**config.mk**
```make
export PLATFORM = ihp-sg13g2
export DESIGN_NAME = photon_gate_scheduler
export DESIGN_NICKNAME = d
export VERILOG_FILES = /design/src/rtl/photon_gate_scheduler.sv
export SDC_FILE = /design/constraint.sdc
export NUM_CORES = 1
export LEC_CHECK = 0
export ABC_AREA = 1
export BUFFER_PORTS_ARGS = -buffer_cell sg13g2_buf_2
export CAP_MARGIN = 40
export CORE_MARGIN = 24
export CORE_UTILIZATION = 50
export CTS_BUF_LIST = sg13g2_buf_8
export DETAILED_ROUTE_END_ITERATION = 16
export PLACE_DENSITY = 0.78
export SETUP_SLACK_MARGIN = 0.2
export SYNTH_ARGS = -nofsm -noshare
export SYNTH_HDL_FRONTEND = slang
export SYNTH_SLANG_ARGS = --single-unit
```
**constraint.sdc**
```tcl
create_clock -name clk -period 3.75 [get_ports clk]
set_input_delay 0.1875 -clock clk [delete_from_list [all_inputs] [get_ports clk]]
set_output_delay 0.1875 -clock clk [all_outputs]
set_load 0.05 [all_outputs]
```
**src/rtl/photon_gate_scheduler.sv**
```systemverilog
// Sync-gated photon counter: delay/gate sequencing per sync edge, multi-frame accumulation, valid/ack result.
// Optional GATE_DBG_EN adds a registered gate_dbg pin that is high during GATE cycles.

// state | meaning
// IDLE  | waiting for a sync edge with en=1
// DELAY | counting down the latched delay
// GATE  | counting photon edges for the latched width
// DONE  | one cycle: fold frame into accumulator, maybe emit a result
module photon_gate_scheduler #(
  parameter int ACC_FRAMES     = 50,
  parameter int TIMEOUT_CYCLES = 3200000,
  parameter int CNT_W          = 20
) (
  input  logic             clk,
  input  logic             rst_n,
  input  logic             en,
  input  logic             sync_50Hz,
  input  logic             photon_pulse,
  input  logic [CNT_W-1:0] cfg_delay,
  input  logic [CNT_W-1:0] cfg_width,
  output logic [31:0]      dout,
  output logic             dout_valid,
  input  logic             dout_ack,
  output logic             overflow,
  output logic             sync_err,
  output logic             sync_lost
`ifdef GATE_DBG_EN
  ,
  output logic             gate_dbg
`endif
);

  localparam int TO_W = $clog2(TIMEOUT_CYCLES + 1);

  typedef enum logic [1:0] {IDLE, DELAY, GATE, DONE} state_t;

  state_t           state, state_nxt;
  logic [2:0]       sync_s, phot_s;
  logic             sync_edge, phot_edge;
  logic [CNT_W-1:0] timer, width_q;
  logic [31:0]      frame_cnt, acc, acc_new;
  logic [32:0]      acc_sum;
  logic [7:0]       frames;
  logic [TO_W-1:0]  to_cnt;
  logic             frame_last, load_result;

  // Two synchronizer flops, one history flop, then a registered edge pulse.
  always_ff @(posedge clk or negedge rst_n) begin
    if (!rst_n) begin
      sync_s    <= '0;
      phot_s    <= '0;
      sync_edge <= 1'b0;
      phot_edge <= 1'b0;
    end else begin
      sync_s    <= {sync_s[1:0], sync_50Hz};
      phot_s    <= {phot_s[1:0], photon_pulse};
      sync_edge <= sync_s[1] & ~sync_s[2];
      phot_edge <= phot_s[1] & ~phot_s[2];
    end
  end

  assign acc_sum     = {1'b0, acc} + {1'b0, frame_cnt};
  assign acc_new     = acc_sum[32] ? 32'hFFFF_FFFF : acc_sum[31:0];
  assign frame_last  = (frames == 8'(ACC_FRAMES - 1));
  assign load_result = en && (state == DONE) && frame_last;

  always_ff @(posedge clk or negedge rst_n) begin
    if (!rst_n) state <= IDLE;
    else        state <= state_nxt;
  end

  always_comb begin
    state_nxt = state;
    if (!en) begin
      state_nxt = IDLE;
    end else begin
      case (state)
        IDLE:
          if (sync_edge) begin
            if (cfg_delay != '0)      state_nxt = DELAY;
            else if (cfg_width != '0) state_nxt = GATE;
            else                      state_nxt = DONE;
          end
        DELAY: if (timer == CNT_W'(1)) state_nxt = (width_q != '0) ? GATE : DONE;
        GATE:  if (timer == CNT_W'(1)) state_nxt = DONE;
        DONE:  state_nxt = IDLE;
        default: state_nxt = IDLE;
      endcase
    end
  end

  // Timer is reused: loaded with the delay, then reloaded with the width.
  always_ff @(posedge clk or negedge rst_n) begin
    if (!rst_n) begin
      timer     <= '0;
      width_q   <= '0;
      frame_cnt <= '0;
      acc       <= '0;
      frames    <= '0;
    end else if (!en) begin
      timer     <= '0;
      width_q   <= '0;
      frame_cnt <= '0;
      acc       <= '0;
      frames    <= '0;
    end else begin
      case (state)
        IDLE: begin
          frame_cnt <= '0;
          if (sync_edge) begin
            width_q <= cfg_width;
            timer   <= (cfg_delay != '0) ? cfg_delay : cfg_width;
          end
        end
        DELAY: timer <= (timer == CNT_W'(1)) ? width_q : timer - CNT_W'(1);
        GATE: begin
          timer <= timer - CNT_W'(1);
          if (phot_edge && frame_cnt != 32'hFFFF_FFFF) frame_cnt <= frame_cnt + 32'd1;
        end
        DONE: begin
          if (frame_last) begin
            acc    <= '0;
            frames <= '0;
          end else begin
            acc    <= acc_new;
            frames <= frames + 8'd1;
          end
        end
        default: ;
      endcase
    end
  end

  // An ack in the same cycle as a new result consumes the old one, so no overflow.
  always_ff @(posedge clk or negedge rst_n) begin
    if (!rst_n) begin
      dout       <= '0;
      dout_valid <= 1'b0;
      overflow   <= 1'b0;
    end else if (load_result) begin
      dout       <= acc_new;
      dout_valid <= 1'b1;
      if (dout_valid && !dout_ack) overflow <= 1'b1;
    end else if (dout_valid && dout_ack) begin
      dout_valid <= 1'b0;
    end
  end

  always_ff @(posedge clk or negedge rst_n) begin
    if (!rst_n)                            sync_err <= 1'b0;
    else if (sync_edge && state != IDLE)   sync_err <= 1'b1;
  end

  always_ff @(posedge clk or negedge rst_n) begin
    if (!rst_n) begin
      to_cnt    <= '0;
      sync_lost <= 1'b0;
    end else if (!en) begin
      to_cnt    <= '0;
      sync_lost <= 1'b0;
    end else if (sync_edge) begin
      to_cnt    <= '0;
      sync_lost <= 1'b0;
    end else if (to_cnt != TO_W'(TIMEOUT_CYCLES)) begin
      to_cnt <= to_cnt + TO_W'(1);
      if (to_cnt == TO_W'(TIMEOUT_CYCLES - 1)) sync_lost <= 1'b1;
    end
  end

`ifdef GATE_DBG_EN
  always_ff @(posedge clk or negedge rst_n) begin
    if (!rst_n) gate_dbg <= 1'b0;
    else        gate_dbg <= (state_nxt == GATE);
  end
`endif

endmodule

```
==> run metrics, run 1 <==
CP Max Fanout 8; H-tree Lvls 5; synth unique cells 32; fin util 0.598; most frequent CP cell nor2_2; Multi-input gate area between 8000 and 9000 um2; synthesized flop and latch total between 150 and 200; grt total ovfl 0; Die W 239 um; global-route wire length before repair 54700 um; layout cell share with drive strength beyond 1 0.136; outcome complete, but fails checks; Post-Syn Area around 18000 um2; PD cells roughly 250 nW/um2; sequential share of the synthesized area 0.483; nature of the critical path endpoint register; RSZ-0062 raised after global routing yes; Setup WS pre-CTS around 0.12 ns; DIE HEIGHT 239 um; leading area contributor after synthesis dfrbpq_1; total CTS buffers approximately 50; fin. max-slew vios 0; Initial Util 0.517; vias 9424; fin nets around 1600; Detailed Route WL ~35000 um; CORE AREA 35300 um2; placed cells 1469; initial antenna violation count 0; Synth area leaders dfrbpq_1 48%, nand2_1 16%, inv_1 4.8%; GPL Wtd Cong 0.508; Die Footprint 57100 um2; Worst setup SP type register; critical path arrival 3.77 ns; root buffer cell buf_8; Post-Synthesis Mean Instance Area between 10 and 15 um2; DP HPWL between 20000 and 30000 um; Post-route DRC 0; Largest stage delay, worst path about 0.20 ns; final std cells w/o fill 1583; failing checks max-fanout violations; clk sinks 180; fin crit share 0.955; predominant post-synthesis flop cell dfrbpq_1; YS warnings 1; post-route ant nets 0; Mapped Cells approximately 1300; drt pass-1 iters 5; CTS Buffer Depth 3; Slew Limit Headroom 0.840; largest net degree at the start of global routing 17; Tmin final 3.58 ns; area share of the largest cell type after synthesis 0.483; number of max-cap violations 0; vias in the first global route around 9100; global-route usage over all layers 0.0781; FP Rows 49; worst path required time between 3 and 4 ns; Fill cells 1885; Reg area 8830 um2; later-pin clock latency in the skew report approximately 0.31 ns; antenna cells 0; worst hold-check path type in2reg; Max Fclk between 200 and 300 MHz; Worst Tran Pin Value between 0.4 and 0.5 ns; Leak 1.00 uW; Setup violations, final 0; routed wl Metal3 between 15000 and 20000 um; DRT iter0 DRCs about 560; DR WL/cell about 22 um; # port buffers 81; Routed Metal4 length about 1300 um; Slowest cell on crit path dfrbpq_2; synthesized net count 1392; CP Class reg2reg; slack of the critical path 0.170 ns; drt via density 5.95; Well Taps 0; most frequent cells in the layout 375 x nand2_1, 176 x dfrbpq_1, 173 x inv_1; pins over their fanout limit 1; I/O pin total 82; wire length on Metal2 roughly 18000 um; Hold Violations, Final 0; Peak VDD IR 0.0104 V; area growth from synthesis to layout 15.6%; CTS tree done; most common cell after layout, fill and taps aside nand2_1; clk_skew about 0.0085 ns; Reg clk slew, reported paths 0.03 ns; Setup TNS Final 0 ns
-- per-layer routing --
metal / vias up / part of all wire / GRT usage
Metal4: 0 / 0.037 / 0.000452
Metal3: 219 / 0.43 / 0.126
Metal5: - / 0 / 0
Metal2: 4288 / 0.53 / 0.193
Metal1: 4917 / - / -
-- worst max-delay path, delay by kind of cell, from the launching register on --
family | cells | cell delay, ns
and+or+nand+nor | 33 | 2.47
buffers and inverters | 14 | 0.71
DFF | 1 | 0.20
AOI/OAI and AO/OA | 1 | 0.09
-- sequential cells by signal (all words and copies together) (netlist names), 2 cells and up --
signal,flops
dout,32
frames,8
sync_s,3
timer,20
phot_s,3
frame_cnt,32
width_q,20
state,2
to_cnt,22
acc,32
-- worst paths after layout --
check	cells after the start	slack [ns]	from	to
setup / recovery	48	0.17	frame_cnt[2]$_DFFE_PN0P_	frame_cnt[29]$_DFFE_PN0P_
hold / removal	3	0.07	cfg_width[8]	width_q[8]$_DFFE_PN0P_
setup reg to reg	48	0.17	frame_cnt[2]$_DFFE_PN0P_	frame_cnt[29]$_DFFE_PN0P_
hold reg to reg	0	0.19	sync_s[0]$_DFF_PN0_	sync_s[1]$_DFF_PN0_
max in group asynchronous	6	2.54	rst_n	acc[21]$_DFFE_PN0P_
min in group asynchronous	1	0.12	rst_n	to_cnt[0]$_DFFE_PN0P_
-- synth_stat cells (16+ instances only) --
| master | instances |
|---|---|
| nand2_1 | 390 |
| dfrbpq_1 | 180 |
| inv_1 | 162 |
| nor2_1 | 101 |
| a21oi_1 | 87 |
| o21ai_1 | 87 |
| nand3_1 | 78 |
| nand2b_1 | 46 |
| buf_1 | 38 |
| nor3_1 | 29 |
| nand4_1 | 20 |
| nor2_2 | 19 |
| nor4_1 | 16 |
-- logic make-up (layout without fill, tap and decap cells) --
logic type                Yosys count  count (layout)  synth area share
AOI/OAI and AO/OA                 186             186            0.0951
xor gates and xnor gates           17              17            0.0135
buffers and inverters             218             455            0.0770
DFF                               180             180             0.483
and+or+nand+nor                   745             745             0.331
-- final cells by class --
class | count | share of cell area
clock buffer | 49 | 0.0548
clock inverter | 12 | 0.00310
inverter | 175 | 0.0478
multi-input combinational | 948 | 0.385
sequential | 180 | 0.418
timing repair buffer | 219 | 0.0913
-- where the power goes --
part / switching, uW / total, uW / internal [uW]
clock: 560 / 1530 / 966
sequential: 83.1 / 2910 / 2830
combinational: 526 / 808 / 282
-- through the flow --
| step | area, um2 | hold WS (ns) | power [uW] |
|---|---|---|---|
| after detailed placement | 19200 | 0.186 | 3650 |
| after global routing | 21100 | 0.0467 | 5440 |
| after CTS | 20500 | 0.0401 | 5190 |
| after floorplan | 18200 | 0.184 | 3430 |
| final | 21100 | 0.0652 | 5250 |
| after global placement | 19200 | 0.184 | 3630 |
-- what timing repair did --
action                                 in CTS  in global routing
pin swaps                                   0                 26
endpoints found under the hold margin       2                  0
setup buffers                               1                 50
setup endpoints to repair                  27                 94
hold buffers                                2                  0
gates resized for setup                     3                 49
Note: power is estimated with default switching activity, not from simulation.
==> run 2, diff against run 1 <==
--- a/config.mk
+++ b/config.mk
@@ -6,13 +6,13 @@
 export NUM_CORES = 1
 export LEC_CHECK = 0
 export ABC_AREA = 1
-export BUFFER_PORTS_ARGS = -buffer_cell sg13g2_buf_2
 export CAP_MARGIN = 40
 export CORE_MARGIN = 24
 export CORE_UTILIZATION = 50
 export CTS_BUF_LIST = sg13g2_buf_8
 export DETAILED_ROUTE_END_ITERATION = 16
-export PLACE_DENSITY = 0.78
+export DONT_BUFFER_PORTS = 1
+export PLACE_DENSITY = 0.75
 export SETUP_SLACK_MARGIN = 0.2
 export SYNTH_ARGS = -nofsm -noshare
 export SYNTH_HDL_FRONTEND = slang
==> run metrics, run 2 (same netlist as run 1, synthesis figures left out) <==
outcome complete, but fails checks (unchanged); failing checks negative hold slack, max-fanout violations, negative setup slack (was max-fanout violations); initial antenna violation count 0 (unchanged); DR WL/cell 23.2 um (was 22.1 um); root buffer cell buf_8 (unchanged); vias 9383 (was 9424); Reg clk slew, reported paths 0.03 ns (about the same); grt Metal4 use 0.000904 (was 0.000452); CTS tree done (unchanged); Max Fclk 263 MHz (was 279 MHz); largest registers acc: 32 flops, dout: 32 flops, frame_cnt: 32 flops (unchanged); most common cell after layout, fill and taps aside nand2_1 (unchanged); fin nets 1589 (was 1619); post-route ant nets 0 (unchanged); capturing point of the worst reg2reg path frame_cnt[12]$_DFFE_PN0P_ (was frame_cnt[29]$_DFFE_PN0P_); Post-route DRC 0 (unchanged); Largest stage delay, worst path 0.19 ns (was 0.20 ns); Setup TNS Final -0.266 ns (was 0 ns); Reg area 8820 um2 (was 8830 um2); # port buffers 0 (was 81); worst hold-check path type in2async (was in2reg); GRT Metal2 Usage 0.189 (was 0.193); CP Class reg2reg (unchanged); clk_skew 0.00950 ns (was 0.00854 ns); busiest grt layer Metal2 (unchanged); clock power share 0.294 (was 0.291); Worst Tran Pin Value 0.420 ns (was 0.401 ns); internal power 4080 uW (about the same); Initial Util 0.517 (unchanged); DP HPWL 24000 um (was 26200 um); Setup violations, final 13 (was 0); CTS Buffer Depth 3 (unchanged); Slowest cell on crit path dfrbpq_2 (unchanged); vias in the first global route 8633 (was 9131); GR Util Metal3 0.121 (was 0.126); global-route wire length before repair 53200 um (was 54700 um); worst path required time 3.92 ns (was 3.94 ns); Die W 239 um (unchanged); GPL Wtd Cong 0.508 (about the same); flop-to-flop setup slack -0.05 ns (was 0.17 ns); worst r2r path cells 48 (unchanged); Sw Share 0.219 (was 0.223); Multi-input gate area 8090 um2 (was 8110 um2); clk sinks 180 (unchanged); Tmin final 3.80 ns (was 3.58 ns); fin crit share 1.01 (was 0.955); RSZ-0062 raised after global routing yes (unchanged); most frequent cells in the layout 390 x nand2_1, 177 x dfrbpq_1, 173 x inv_1 (was 375 x nand2_1, 176 x dfrbpq_1, 173 x inv_1); most frequent CP cell nor2_2 (unchanged); I/O pin total 82 (unchanged); grt total ovfl 0 (unchanged); Detailed Route WL 36000 um (was 34900 um); DRT iter0 DRCs 648 (was 556); drt pass-1 iters 6 (was 5); slack of the critical path -0.0465 ns (was 0.170 ns); later-pin clock latency in the skew report 0.31 ns (about the same); Logic pwr share 0.149 (was 0.154); pins over their fanout limit 1 (unchanged); Slew Limit Headroom 0.832 (was 0.840); Peak VDD IR 0.00851 V (was 0.0104 V); FP Rows 49 (unchanged); sequential group share of total power 0.557 (was 0.555); fin. max-slew vios 0 (unchanged); Crit Reg-Reg Startpoint frame_cnt[2]$_DFFE_PN0P_ (unchanged); Leak 1.02 uW (was 1.00 uW); final hold slack -0.00735 ns (was 0.0652 ns); Hold Violations, Final 1 (was 0); antenna cells 0 (unchanged); Well Taps 0 (unchanged); global-route usage over all layers 0.0760 (was 0.0781); Die Footprint 57100 um2 (unchanged); layout cell share with drive strength beyond 1 0.0811 (was 0.136); Worst setup SP type register (unchanged); H-tree Lvls 5 (unchanged); drt via density 6.04 (was 5.95); Fill cells 1842 (was 1885); DIE HEIGHT 239 um (unchanged); area growth from synthesis to layout 14.8% (was 15.6%); total CTS buffers 49 (unchanged); nature of the critical path endpoint register (unchanged); critical path arrival 3.97 ns (was 3.77 ns); Setup WS pre-CTS 0.110 ns (was 0.117 ns); sw power 1150 uW (was 1170 uW); CORE AREA 35300 um2 (unchanged); PD cells 250 nW/um2 (was 249 nW/um2); CP Max Fanout 7 (was 8); largest net degree at the start of global routing 181 (was 17); number of max-cap violations 0 (unchanged)
-- run 2: cell count changes in the layout (fill, tap and decap cells not counted), moves of 3 or more --
cell / change
buf_2: -79
dlygate4sd3_1: +27
a21oi_2: +3
nand2_1: +15
nand2_2: -15
buf_1: +23
a21oi_1: -3
-- run 2: area by class of cell --
class,instances,area share
clock buffers,49,0.0552
multi-input cells,948,0.386
repair buffers,189,0.0865
flip-flops and latches,180,0.421
inverters,175,0.0483
clock inverters,12,0.00312
-- run 2: worst max-delay path, delay by kind of cell (launching register included) --
| kind | cells | cell delay, ns |
|---|---|---|
| DFF | 1 | 0.19 |
| AOI/OAI and AO/OA | 2 | 0.19 |
| and+or+nand+nor | 32 | 2.57 |
| buffers and inverters | 14 | 0.73 |
-- run 2: worst max path at each step --
stage	from	endpoint	cells past startpoint
floorplan	frame_cnt[0]$_DFFE_PN0P_	frame_cnt[26]$_DFFE_PN0P_	50
global placement	frame_cnt[0]$_DFFE_PN0P_	frame_cnt[26]$_DFFE_PN0P_	48
detailed placement	frame_cnt[0]$_DFFE_PN0P_	frame_cnt[8]$_DFFE_PN0P_	48
CTS	frame_cnt[2]$_DFFE_PN0P_	frame_cnt[26]$_DFFE_PN0P_	49
global route	frame_cnt[0]$_DFFE_PN0P_	frame_cnt[12]$_DFFE_PN0P_	48
finish	frame_cnt[2]$_DFFE_PN0P_	frame_cnt[12]$_DFFE_PN0P_	48
-- run 2: metrics by stage --
stage          instance area, um2  std cells  power [uW]  utilization
3_3_place_gp                18200       1355        3580        0.516
4_1_cts                     20000       1447        5160        0.566
6_report                    21000       1553        5230        0.594
2_1_floorplan               18200       1346        3430            -
3_5_place_dp                18200       1355        3600        0.516
5_1_grt                     21000       1553        5430        0.594
-- run 2: routing by layer --
layer / up-vias / routed length (um)
Metal5: - / 7
Metal1: 4839 / -
Metal2: 4196 / 19100
Metal4: 2 / 1970
Metal3: 346 / 15000
-- run 2: what timing repair did --
action                                  4_1_cts  5_1_grt
endpoints found under the setup margin       31       93
hold buffers                                 29        0
pin swaps                                     1       18
resized for setup                             4       40
endpoints found under the hold margin        24        0
gates cloned                                  0        0
setup buffers                                 2      104
-- run 2: power groups by stage --
stage                     clock network, uW  registers (uW)  logic, uW
after floorplan                           0            2910        529
after global routing                   1640            2930        861
after global placement                    0            2930        655
after CTS                              1550            2910        704
final                                  1540            2910        778
after detailed placement                  0            2930        668
